===== config.mk =====
export PLATFORM = asap7
export DESIGN_NAME = int_ctrl
export DESIGN_NICKNAME = d
export VERILOG_FILES = /design/src/rtl/int_ctrl_pkg.sv /design/src/rtl/int_ctrl_prio_enc.sv /design/src/rtl/int_ctrl.sv
export SDC_FILE = /design/constraint.sdc
export NUM_CORES = 1
export LEC_CHECK = 0
export BUFFER_PORTS_ARGS = -buffer_cell BUFx2_ASAP7_75t_R
export CAP_MARGIN = 40
export CORE_UTILIZATION = 55
export CORNER = TC
export CTS_CLUSTER_SIZE = 40
export DETAILED_ROUTE_END_ITERATION = 6
export PLACE_DENSITY = 0.78
export SLEW_MARGIN = 20
export SYNTH_ARGS = -nofsm -noshare
export SYNTH_HDL_FRONTEND = slang
export SYNTH_SLANG_ARGS = --single-unit

===== constraint.sdc =====
# times in ps, capacitances in fF
create_clock -name clk -period 300 [get_ports clk]
set_input_delay 60 -clock clk [delete_from_list [all_inputs] [get_ports clk]]
set_output_delay 60 -clock clk [all_outputs]
set_load 1 [all_outputs]

===== src/rtl/int_ctrl_pkg.sv =====
// Shared types and default sizing for the interrupt controller.
package int_ctrl_pkg;

  localparam int N_SRC_DEF = 8;
  localparam int ID_W_DEF  = 3;

  typedef enum logic [1:0] {
    ST_IDLE    = 2'd0,
    ST_REQ     = 2'd1,
    ST_SERVICE = 2'd2
  } state_e;

endpackage


===== src/rtl/int_ctrl_prio_enc.sv =====
// Fixed-priority encoder: the lowest set request index wins.
module prio_enc #(
  parameter int N_SRC = 8,
  parameter int ID_W  = 3
) (
  input  logic [N_SRC-1:0] req,
  output logic [ID_W-1:0]  id,
  output logic             valid
);

  always_comb begin
    id    = '0;
    valid = |req;
    // Scan from the top so that the lowest index is the last one assigned.
    for (int i = N_SRC - 1; i >= 0; i--) begin
      if (req[i]) begin
        id = ID_W'(i);
      end
    end
  end

endmodule


===== src/rtl/int_ctrl.sv =====
// Edge-latched interrupt controller presenting one prioritised request to the core.
//   state      | meaning
//   ST_IDLE    | no request presented; arbitrate pending & enabled sources
//   ST_REQ     | INT high, int_id frozen until ack or until its enable drops
//   ST_SERVICE | core is servicing int_id; wait for eoi (no nesting)
module int_ctrl
  import int_ctrl_pkg::*;
#(
  parameter int N_SRC = N_SRC_DEF,
  parameter int ID_W  = ID_W_DEF
) (
  input  logic             clk,
  input  logic             rst,
  input  logic [N_SRC-1:0] irq_in,
  input  logic             en_wr,
  input  logic [N_SRC-1:0] en_din,
  input  logic             int_ack,
  input  logic             eoi,
  output logic             INT,
  output logic [ID_W-1:0]  int_id,
  output logic             in_service,
  output logic [N_SRC-1:0] pending_out
);

  logic [N_SRC-1:0] irq_prev_q, irq_prev_d;
  logic             armed_q, armed_d;
  logic [N_SRC-1:0] pending_q, pending_d;
  logic [N_SRC-1:0] en_q, en_d;
  state_e           state_q, state_d;
  logic             int_req_q, int_req_d;
  logic [ID_W-1:0]  int_id_q, int_id_d;
  logic             in_service_q, in_service_d;

  logic [N_SRC-1:0] irq_edge;
  logic [N_SRC-1:0] clr;
  logic [N_SRC-1:0] req;
  logic [ID_W-1:0]  win_id;
  logic             win_valid;

  assign req = pending_q & en_q;

  prio_enc #(
    .N_SRC (N_SRC),
    .ID_W  (ID_W)
  ) u_prio_enc (
    .req   (req),
    .id    (win_id),
    .valid (win_valid)
  );

  always_comb begin
    irq_prev_d   = irq_in;
    // The first cycle after reset only primes irq_prev, so a line already
    // high at release must be seen low before it can produce an edge.
    armed_d      = 1'b1;
    irq_edge     = armed_q ? (irq_in & ~irq_prev_q) : '0;
    en_d         = en_wr ? en_din : en_q;
    clr          = '0;
    state_d      = state_q;
    int_req_d    = int_req_q;
    int_id_d     = int_id_q;
    in_service_d = in_service_q;

    case (state_q)
      ST_IDLE: begin
        int_req_d    = 1'b0;
        in_service_d = 1'b0;
        if (win_valid) begin
          int_id_d  = win_id;
          int_req_d = 1'b1;
          state_d   = ST_REQ;
        end
      end
      ST_REQ: begin
        if (int_ack) begin
          clr[int_id_q] = 1'b1;
          int_req_d     = 1'b0;
          in_service_d  = 1'b1;
          state_d       = ST_SERVICE;
        end else if (!en_q[int_id_q]) begin
          int_req_d = 1'b0;
          state_d   = ST_IDLE;
        end
      end
      ST_SERVICE: begin
        int_req_d = 1'b0;
        if (eoi) begin
          in_service_d = 1'b0;
          state_d      = ST_IDLE;
        end
      end
      default: begin
        int_req_d    = 1'b0;
        in_service_d = 1'b0;
        state_d      = ST_IDLE;
      end
    endcase

    // Set after clear: a new edge on the acked source stays pending.
    pending_d = (pending_q & ~clr) | irq_edge;
  end

  always_ff @(posedge clk or negedge rst) begin
    if (!rst) begin
      irq_prev_q   <= '0;
      armed_q      <= 1'b0;
      pending_q    <= '0;
      en_q         <= '0;
      state_q      <= ST_IDLE;
      int_req_q    <= 1'b0;
      int_id_q     <= '0;
      in_service_q <= 1'b0;
    end else begin
      irq_prev_q   <= irq_prev_d;
      armed_q      <= armed_d;
      pending_q    <= pending_d;
      en_q         <= en_d;
      state_q      <= state_d;
      int_req_q    <= int_req_d;
      int_id_q     <= int_id_d;
      in_service_q <= in_service_d;
    end
  end

  assign INT         = int_req_q;
  assign int_id      = int_id_q;
  assign in_service  = in_service_q;
  assign pending_out = pending_q;

endmodule


==> qor.csv, run 1 <==
stage,metric,value,unit
final_layout,regArea,12.1,sq um
floorplanning,fp.dieH,8.38,microns
timing,setup_ws,27.1,ps
power,p_leak,0.0165,uW
floorplanning,num_rows,23,
final_layout,area_growth,22.0,%
drt,drt_iter0_markers,24,
logic_synthesis,synth.top_cell.area_share,0.542,
logic_synthesis,async_flop_share,1.00,
min_path,hold_class,in -> reg,
final_layout,fin_util,0.696,
logic_synthesis,synth-seq-area-share,0.542,
logic_synthesis,ys_warn_count,1,
timing,skew,4.02,ps
timing,setup_viol,0,
timing,holdWs,6.68,ps
global_routing,grt_max_degree,33,
timing,fin_tns_setup,0,ps
drt,first_pass_iters,4,
cts,numCtsBuffers,5,
timing,hold_viol,0,
floorplanning,die-area,70.2,sq um
timing,clock.fmax,3.66,GHz
critical_path,crit_required,240,ps
drt,dr_total_vias,1551,
placement,detailedPlace.worstSlack,58.9,ps
global_routing,grt_util_all_layers,0.0777,
final_layout,fillers,229,
floorplanning,dieWidth,8.38,microns
final_layout,num_antenna_cells,0,
timing,grt_setup_unrepaired,no,
critical_path,critical_path_peak_fanout,12,
outcome,status,completed,
cts,clk_latency,51,ps
critical_path,end_kind,output port,
cts,cts_tree,built,
timing,maxSlewHeadroom,0.562,
cts,cts_setup_buffers,0,
drt,wire_per_inst,1.64,microns
final_layout,nets,228,
placement,numPortBuffers,33,
placement,place.gp.congestion,0.496,
placement,hpwl,322,microns
cts,clockBufferDepth,2,
timing,min_period_over_period,0.910,
cts,post_cts_resized,0,
logic_synthesis,synth_top_cell_by_area,DFFASRHQNx1,
floorplanning,ioPinCount,34,
final_layout,multiInputGateArea,8.03,sq um
cts,postCtsHoldBufs,0,
timing,period_minus_slack,273,ps
drt,drc_errors,0,
logic_synthesis,syn_avg_cell_area,0.157,sq um
logic_synthesis,ys_ff_latch,32,
job,maxCapViolCount,0,
global_routing,grt_pass1_vias,1444,
logic_synthesis,postSynthCellCount,143,
timing,worst_pin_slew,140,ps
logic_synthesis,yosysMostFrequentCell,DFFASRHQNx1,
logic_synthesis,ys_types,28,
logic_synthesis,ys_top_cells_by_area,"DFFASRHQNx1, AO32x1, NOR2x1, NAND2x1, INVx1",
global_routing,grt.overflow.total,0,
cts,path_clk_slew,29,ps
final_layout,stdcell_count,253,
drt,drt-total-wl,415,microns
final_layout,drive_gt1_frac,0.300,
cts,clock-sinks,32,
drt,drtAntennaViolNets,0,
critical_path,worstPathArrival,213,ps
placement,placed_cells,246,
global_routing,grt_pass1_wl,661,microns
cts,ctsRootBufferMaster,BUFx2,
logic_synthesis,synth.top_cells.by_count,"DFFASRHQNx1, INVx1, NOR2x1",
cts,htree_num_levels,2,
logic_synthesis,synth_area,22.4,sq um
critical_path,worstSetupPathType,reg -> out,
drt,via_per_inst,6.13,
floorplanning,start_util,0.570,
timing,final_max_slew_viol_count,0,
logic_synthesis,synthFlopType,DFFASRHQNx1,
critical_path,cp-start-kind,flip-flop,
floorplanning,coreArea,39.2,sq um
power,vdd.ir_drop.worst,5.06,mV
power,powerDensity,17400,nW/um^2
[worst paths after layout]
check | from | endpoint | slack (ps) | cells after the start
worst max-delay path | int_id[2] | int_id[2] | 27 | 2
worst min-delay path | irq_in[5] | irq_prev_q[5] | 7 | 1
worst max register to register | int_id[0] | state_q[0] | 51 | 5
worst min register to register | irq_prev_q[3] | pending_out[3] | 59 | 1
max in group asynchronous | rst | en_q[0] | 238 | 1
min in group asynchronous | rst | state_q[1] | 25 | 1
[flip-flops by register name, summed over array words and instances, names as in the netlist]
signal and flops:
int_id 3, in_service 1, en_q 8, armed_q 1
irq_prev_q 8, pending_out 8, INT 1, state_q 2
[cell usage in the layout, fill, tap and decap left out]
cell type    synthesis  routed
AO221x1              1       1
AND2x2               2       2
OR4x1                6       6
DFFASRHQNx1         32      32
OA222x2              2       2
AND3x1               2       2
OAI22x1              2       2
AO21x2               2       2
NAND3x1              1       1
NOR2x1              12      12
AND4x1               2       2
NAND2x1             11      11
BUFx8                0       2
INVx2                3       3
AND2x4               2       2
AO32x1              11      11
OR3x1                3       3
BUFx2                3      38
AO21x1               9       9
OA21x2               4       4
OA22x2               1       1
INVx6                1       1
TIEHIx1              1      33
INVx5                1       1
INVx1               19      19
OR2x2                2       2
OAI21x1              1       1
OA211x2              2       2
[per-layer routing]
layer  GRT usage  wire, microns  vias to the layer above
M1             -              -                      581
M2         0.162            142                      840
M3         0.153            207                      107
M4        0.0378             46                       23
M5        0.0328             17                        0
M6             0              0                        0
M7             0              0                        -
[logic make-up after synthesis]
logic type / synth area share
AND/OR/NAND/NOR: 0.182
AO/OA/AOI/OAI: 0.177
buffers and inverters: 0.0971
flip-flops: 0.542
other: 0.00195
[worst max-delay path, cell delays in order, from the launching register on]
cell and delay (ps):
DFFASRHQNx1 101, INVx1 33, BUFx2 27
[stage by stage]
stage	total power (uW)	area [sq um]
2_1_floorplan	374	23.8
3_3_place_gp	396	26.6
3_5_place_dp	399	26.6
4_1_cts	476	27.3
5_1_grt	493	27.3
6_report	476	27.3
[power breakdown]
group	switching [uW]	internal (uW)	total (uW)	leakage, uW
Combinational	89.0	99.0	188	0.00981
Clock	40.1	39.1	79.3	0.000819
Sequential	49.7	159	209	0.00583
[layout make-up]
type | count | share of cell area
clock buffer | 7 | 0.0262
inverter | 24 | 0.0449
multi-input combinational | 78 | 0.294
sequential | 32 | 0.444
tap | 46 | 0.0491
tie | 33 | 0.0529
timing repair buffer | 33 | 0.0881
(Power assumes the default switching activity.)
==> run 2: changes to the inputs <==
--- a/config.mk
+++ b/config.mk
@@ -5,13 +5,14 @@
 export SDC_FILE = /design/constraint.sdc
 export NUM_CORES = 1
 export LEC_CHECK = 0
+export ABC_AREA = 1
 export BUFFER_PORTS_ARGS = -buffer_cell BUFx2_ASAP7_75t_R
 export CAP_MARGIN = 40
-export CORE_UTILIZATION = 55
+export CORE_UTILIZATION = 56
 export CORNER = TC
 export CTS_CLUSTER_SIZE = 40
 export DETAILED_ROUTE_END_ITERATION = 6
-export PLACE_DENSITY = 0.78
+export PLACE_DENSITY = 0.79
 export SLEW_MARGIN = 20
 export SYNTH_ARGS = -nofsm -noshare
 export SYNTH_HDL_FRONTEND = slang
==> qor.csv, run 2 <==
stage,metric,value,unit,change
outcome,status,completed,,
cts,ctsRootBufferMaster,BUFx2,,
drt,dr_total_vias,1556,,+0.32%
final_layout,area_growth,22.2,%,
power,vdd.ir_drop.worst,5.42,mV,+7.1%
logic_synthesis,async_flop_share,1.00,,unchanged
critical_path,worstSetupPathType,reg -> out,,
critical_path,crit_chain,INVx8 -> BUFx2,,
final_layout,multiInputGateArea,9.75,sq um,+21%
min_path,hold_depth,1,,unchanged
timing,hold_viol,0,,unchanged
floorplanning,num_rows,23,,unchanged
timing,clock.fmax,3.66,GHz,-0.17%
job,maxCapViolCount,0,,unchanged
timing,setup_viol,0,,unchanged
floorplanning,start_util,0.589,,+0.0191
drt,drtAntennaViolNets,0,,unchanged
drt,wire_per_inst,1.57,microns,-4.5%
placement,place.gp.congestion,0.512,,+3.3%
critical_path,crit_path_max_incr_delay,110,ps,+9 ps
drt,drc_errors,0,,unchanged
logic_synthesis,ys_ff_latch,32,,unchanged
final_layout,nets,244,,+7.0%
min_path,min_from,irq_in[2],,
logic_synthesis,yosysMostFrequentCell,DFFASRHQNx1,,
critical_path,path_buf_inv,2,,unchanged
timing,setup_ws,26.6,ps,-0.477 ps
critical_path,cp-start-kind,flip-flop,,
cts,postCtsHoldBufs,0,,unchanged
critical_path,r2r-end,INT,,
placement,detailedPlace.worstSlack,68.4,ps,+9.54 ps
power,p_leak,0.0178,uW,+7.9%
final_layout,design_area,29.0,sq um,+6.2%
logic_synthesis,synth.top_cell.area_share,0.511,,-0.0306
global_routing,grt_util_all_layers,0.0807,,+0.00294
global_routing,grt_pass1_vias,1528,,+5.8%
logic_synthesis,synth_top_cell_by_area,DFFASRHQNx1,,
logic_synthesis,synth.top_cells.by_count,"DFFASRHQNx1, NOR2x1, INVx1",,
placement,numPortBuffers,33,,unchanged
critical_path,endpoint,int_id[0],,
timing,maxSlewHeadroom,0.576,,+0.0134
critical_path,end_kind,output port,,
global_routing,grt_pass1_wl,695,microns,+5.1%
drt,drt-total-wl,423,microns,+1.9%
floorplanning,fp.dieH,8.51,microns,+1.6%
floorplanning,ioPinCount,34,,unchanged
critical_path,cp_num_cells,2,,unchanged
final_layout,mostFrequentLayoutCell,BUFx2,,
logic_synthesis,synth_area,23.7,sq um,+6.0%
placement,place_area,28.3,sq um,+6.5%
cts,post_cts_resized,0,,unchanged
power,powerDensity,16800,nW/um^2,-3.9%
floorplanning,die-area,72.4,sq um,+3.1%
min_path,hold_class,in -> reg,,
critical_path,critical_path_peak_fanout,10,,-2
critical_path,crit_required,240,ps,about the same
cts,path_clk_slew,28,ps,about the same
critical_path,worstPathArrival,213,ps,about the same
logic_synthesis,ys_warn_count,1,,unchanged
final_layout,final_cell_mix,"BUFx2, TIEHIx1, DFFASRHQNx1",,
final_layout,regArea,12.1,sq um,unchanged
drt,wl_m4,34,microns,-26%
cts,clock-sinks,32,,unchanged
critical_path,regToRegSetupSlack,71,ps,+20 ps
critical_path,crit_family,flip-flops,,
logic_synthesis,postSynthCellCount,156,,+9.1%
logic_synthesis,synth-seq-area-share,0.511,,-0.0306
cts,clockBufferDepth,2,,unchanged
logic_synthesis,ys_types,25,,-11%
final_layout,drive_gt1_frac,0.263,,-0.0361
cts,htree_num_levels,2,,unchanged
floorplanning,dieWidth,8.51,microns,+1.6%
timing,final_max_slew_viol_count,0,,unchanged
final_layout,num_antenna_cells,0,,unchanged
drt,via_per_inst,5.76,,-6.0%
floorplanning,coreArea,40.2,sq um,+2.6%
cts,cts_setup_buffers,0,,unchanged
critical_path,r2r_cells,6,,+1
logic_synthesis,syn_avg_cell_area,0.152,sq um,-2.8%
drt,drt_iter0_markers,36,,+50%
final_layout,fillers,230,,+0.44%
critical_path,r2r_start,int_id[0],,
cts,clk_latency,50,ps,about the same
drt,dr_wl_m3,220,microns,+6.3%
drt,first_pass_iters,2,,-2
critical_path,cp_slowest_cell,DFFASRHQNx1,,
timing,skew,4.46,ps,+0.445 ps
drt,m2Wirelength,145,microns,+2.1%
critical_path,critical_path.startpoint,int_id[0],,
global_routing,grt.overflow.total,0,,unchanged
timing,fin_tns_setup,0,ps,unchanged
timing,min_period_over_period,0.911,,+0.00159
timing,holdWs,8.84,ps,+2.16 ps
cts,numCtsBuffers,5,,unchanged
logic_synthesis,synthFlopType,DFFASRHQNx1,,
cts,cts_tree,built,,
timing,grt_setup_unrepaired,no,,
logic_synthesis,ys_top_cells_by_area,"DFFASRHQNx1, NOR2x1, OAI21x1, AO21x1, NAND3x1",,
placement,hpwl,352,microns,+9.6%
timing,period_minus_slack,273,ps,+0.477 ps
global_routing,grt_max_degree,33,,unchanged
timing,worst_pin_slew,136,ps,-4.30 ps
==> run 2: cell types whose count changed in the layout (fill, tap and decap cells not counted), moves of 3 or more <==
| cell | previous run | this run |
|---|---|---|
| OAI21x1 | 1 | 16 |
| AO32x1 | 11 | 0 |
| OR4x1 | 6 | 0 |
| NOR2x1 | 12 | 23 |
| AND3x1 | 2 | 9 |
| NAND3x1 | 1 | 5 |
| AOI21x1 | 0 | 5 |
| NAND2x1 | 11 | 8 |
| OA21x2 | 4 | 0 |
| AND4x2 | 0 | 4 |
==> run 2: cells by family (layout without fill, tap and decap cells) <==
family	count (synthesis)	count (layout)	share of synthesized area
AO/OA/AOI/OAI	38	38	0.177
buffers and inverters	28	64	0.0756
AND/OR/NAND/NOR	57	57	0.234
flip-flops	32	32	0.511
other	1	33	0.00184
==> run 2: how the worst min path moves through the flow <==
stage | endpoint | slack [ps]
global placement | INT | 57
global route | irq_prev_q[2] | 4
detailed placement | INT | 59
CTS | irq_prev_q[2] | 8
floorplan | INT | 39
finish | irq_prev_q[2] | 9
==> run 2: worst reg2reg max path, stage by stage, from the launching register on <==
cell,delay [ps]
DFFASRHQNx1,111
INVx8,25
NOR2x1,16
OAI21x1,13
AOI21x1,16
OAI21x1,17
OAI21x1,14
==> run 2: area by class of cell <==
type / instances / area share
timing repair buffer: 34 / 0.0860
inverter: 22 / 0.0397
tie: 33 / 0.0498
sequential: 32 / 0.418
clock buffer: 8 / 0.0236
tap: 46 / 0.0463
multi-input combinational: 95 / 0.336
==> run 2: through the flow <==
step,cells,util,power [uW]
4_1_cts,270,0.721,489
2_1_floorplan,188,-,374
6_report,270,0.721,486
3_3_place_gp,262,0.704,412
3_5_place_dp,262,0.704,416
5_1_grt,270,0.721,505
==> run 2: where the power goes <==
part / total (uW) / switching [uW] / internal [uW]
sequential: 206 / 48.4 / 157
combinational: 206 / 117 / 88.9
clock: 74.2 / 39.7 / 34.5
total: 486 / 205 / 281
==> run 2: layer usage <==
metal  track usage  share of wire
M2           0.157           0.34
M3           0.171           0.52
M4          0.0369          0.080
M5          0.0300          0.057
M6               0              0
M7               0              0
==> run 3: changes to the inputs <==
==> constraint.sdc (replaced) <==
# times in ps, capacitances in fF
create_clock -name clk -period 300 [get_ports clk]
set_input_delay 15 -clock clk [delete_from_list [all_inputs] [get_ports clk]]
set_output_delay 15 -clock clk [all_outputs]
set_load 1 [all_outputs]
==> qor.csv, run 3 (synthesis gave the netlist of run 2 again) <==
stage,metric,value,unit,change
cts,ctsRootBufferMaster,BUFx2,,
cts,clk_latency,51,ps,about the same
placement,numPortBuffers,33,,unchanged
power,power,499,uW,+2.6%
global_routing,grt_pass1_vias,1789,,+17%
critical_path,cp-start-kind,flip-flop,,
placement,place.gp.congestion,0.512,,unchanged
power,clockPowerShare,0.151,,-0.002
floorplanning,fp.dieH,8.51,microns,unchanged
cts,numCtsBuffers,5,,unchanged
drt,dr_total_vias,1787,,+15%
cts,clock-sinks,32,,unchanged
timing,hold_viol,0,,unchanged
drt,drtAntennaViolNets,0,,unchanged
final_layout,stdcell_count,312,,+16%
placement,hpwl,352,microns,unchanged
critical_path,r2r_cells,6,,unchanged
min_path,hold_class,in -> reg,,
power,p_leak,0.0206,uW,+16%
critical_path,worstPathArrival,264,ps,+50 ps
floorplanning,coreArea,40.2,sq um,unchanged
timing,setup_viol,0,,unchanged
final_layout,final_cell_mix,"BUFx2, TIEHIx1, DFFASRHQNx1",,
power,p_seq_frac,0.414,,-0.010
power,powerDensity,15600,nW/um^2,-7.2%
final_layout,nets,286,,+17%
critical_path,regToRegSetupSlack,69,ps,-2 ps
timing,final_max_slew_viol_count,0,,unchanged
floorplanning,die-area,72.4,sq um,unchanged
timing,grt_setup_unrepaired,no,,
final_layout,num_antenna_cells,0,,unchanged
power,switching_share,0.423,,+0.000749
floorplanning,dieWidth,8.51,microns,unchanged
final_layout,drive_gt1_frac,0.380,,+0.116
timing,worst_pin_slew,136,ps,+0.361 ps
critical_path,end_kind,flip-flop,,
timing,min_period_over_period,0.770,,-0.141
drt,drt_iter0_markers,24,,-33%
power,switchingPower,211,uW,+2.8%
timing,period_minus_slack,231,ps,-42.3 ps
critical_path,crit_required,333,ps,+93 ps
cts,cts_tree,built,,
critical_path,worstSetupPathType,reg -> reg,,
global_routing,grt_util_all_layers,0.0924,,+0.0117
drt,drt-total-wl,487,microns,+15%
final_layout,area_growth,35.2,%,
drt,via_per_inst,5.73,,-0.61%
job,maxCapViolCount,0,,unchanged
cts,htree_num_levels,2,,unchanged
placement,placed_cells,262,,unchanged
final_layout,mostFrequentLayoutCell,BUFx2,,
critical_path,r2r_start,int_id[0],,
global_routing,grt.overflow.total,0,,unchanged
timing,setup_ws,68.9,ps,+42.3 ps
drt,wire_per_inst,1.56,microns,-0.37%
cts,cts_setup_buffers,0,,unchanged
cts,path_clk_slew,29,ps,about the same
drt,drc_errors,0,,unchanged
drt,first_pass_iters,2,,unchanged
cts,clockBufferDepth,2,,unchanged
floorplanning,num_rows,23,,unchanged
global_routing,grt_max_degree,33,,unchanged
power,p_int,288,uW,+2.5%
power,vdd.ir_drop.worst,5.69,mV,+4.9%
critical_path,critical_path.startpoint,int_id[0],,
final_layout,fillers,204,,-11%
placement,detailedPlace.worstSlack,68.4,ps,unchanged
timing,fin_tns_setup,0,ps,unchanged
critical_path,r2r-end,INT,,
global_routing,grt_pass1_wl,800,microns,+15%
timing,clock.fmax,4.33,GHz,+18%
critical_path,critical_path_peak_fanout,10,,unchanged
outcome,status,completed,,
power,pwr-share-comb,0.435,,+0.011
timing,maxSlewHeadroom,0.574,,-0.00113
timing,skew,3.93,ps,-0.537 ps
critical_path,endpoint,INT,,
floorplanning,start_util,0.589,,unchanged
floorplanning,ioPinCount,34,,unchanged
[run 3: cell types whose count changed in the layout (fill, tap and decap cells not counted), sizes merged]
cell | previous run | this run
BUF | 42 | 84
[run 3: layout make-up]
cell class	instances	area (sq um)	share of cell area
Timing Repair Buffer	76	5.55	0.173
Clock buffer	8	0.685	0.0214
Tap cell	46	1.34	0.0418
Inverter	22	1.15	0.0359
Sequential cell	32	12.1	0.378
Tie cell	33	1.44	0.0450
Multi-Input combinational cell	95	9.75	0.304
[run 3: worst max-delay path, stage by stage, from the launching register on]
cell,delay (ps)
DFFASRHQNx1,112
INVx8,23
NOR2x1,16
OAI21x1,13
AOI21x1,16
OAI21x1,17
OAI21x1,14
[run 3: repair_timing]
action,CTS,global route
hold buffers,41,1
gates resized for setup,0,0
hold endpoints to repair,56,7
[run 3: worst min-delay path by stage]
stage                     startpoint             to  slack (ps)  cells after the start
after floorplan                  rst            INT          -6                      0
after global placement     irq_in[2]  irq_prev_q[2]          22                      1
after detailed placement   irq_in[2]  irq_prev_q[2]          22                      1
after CTS                        rst     in_service         0.5                      2
after global routing             eoi     in_service        0.05                      5
final                            eoi     in_service           1                      5
[run 3: metrics by stage]
stage | utilization | hold slack [ps] | cell area, sq um
2_1_floorplan | - | -6.16 | 25.1
3_3_place_gp | 0.704 | 21.8 | 28.3
3_5_place_dp | 0.704 | 21.8 | 28.3
4_1_cts | 0.795 | 0.454 | 32.0
5_1_grt | 0.797 | 0.0484 | 32.1
6_report | 0.797 | 1.41 | 32.1
[run 3: power groups by stage]
stage	sequential, uW	clock (uW)	combinational (uW)
CTS	206	75.1	216
finish	206	75.3	217
floorplan	190	0	184
global route	209	78.8	228
global placement	208	0	203
detailed placement	210	0	206
[run 3: per-layer routing]
layer	vias to the layer above	wire length (microns)	global-route usage
M3	106	266	0.213
M4	27	43	0.0423
M6	0	0	0
M1	689	-	-
M5	0	22	0.0275
M7	-	0	0
M2	965	154	0.165
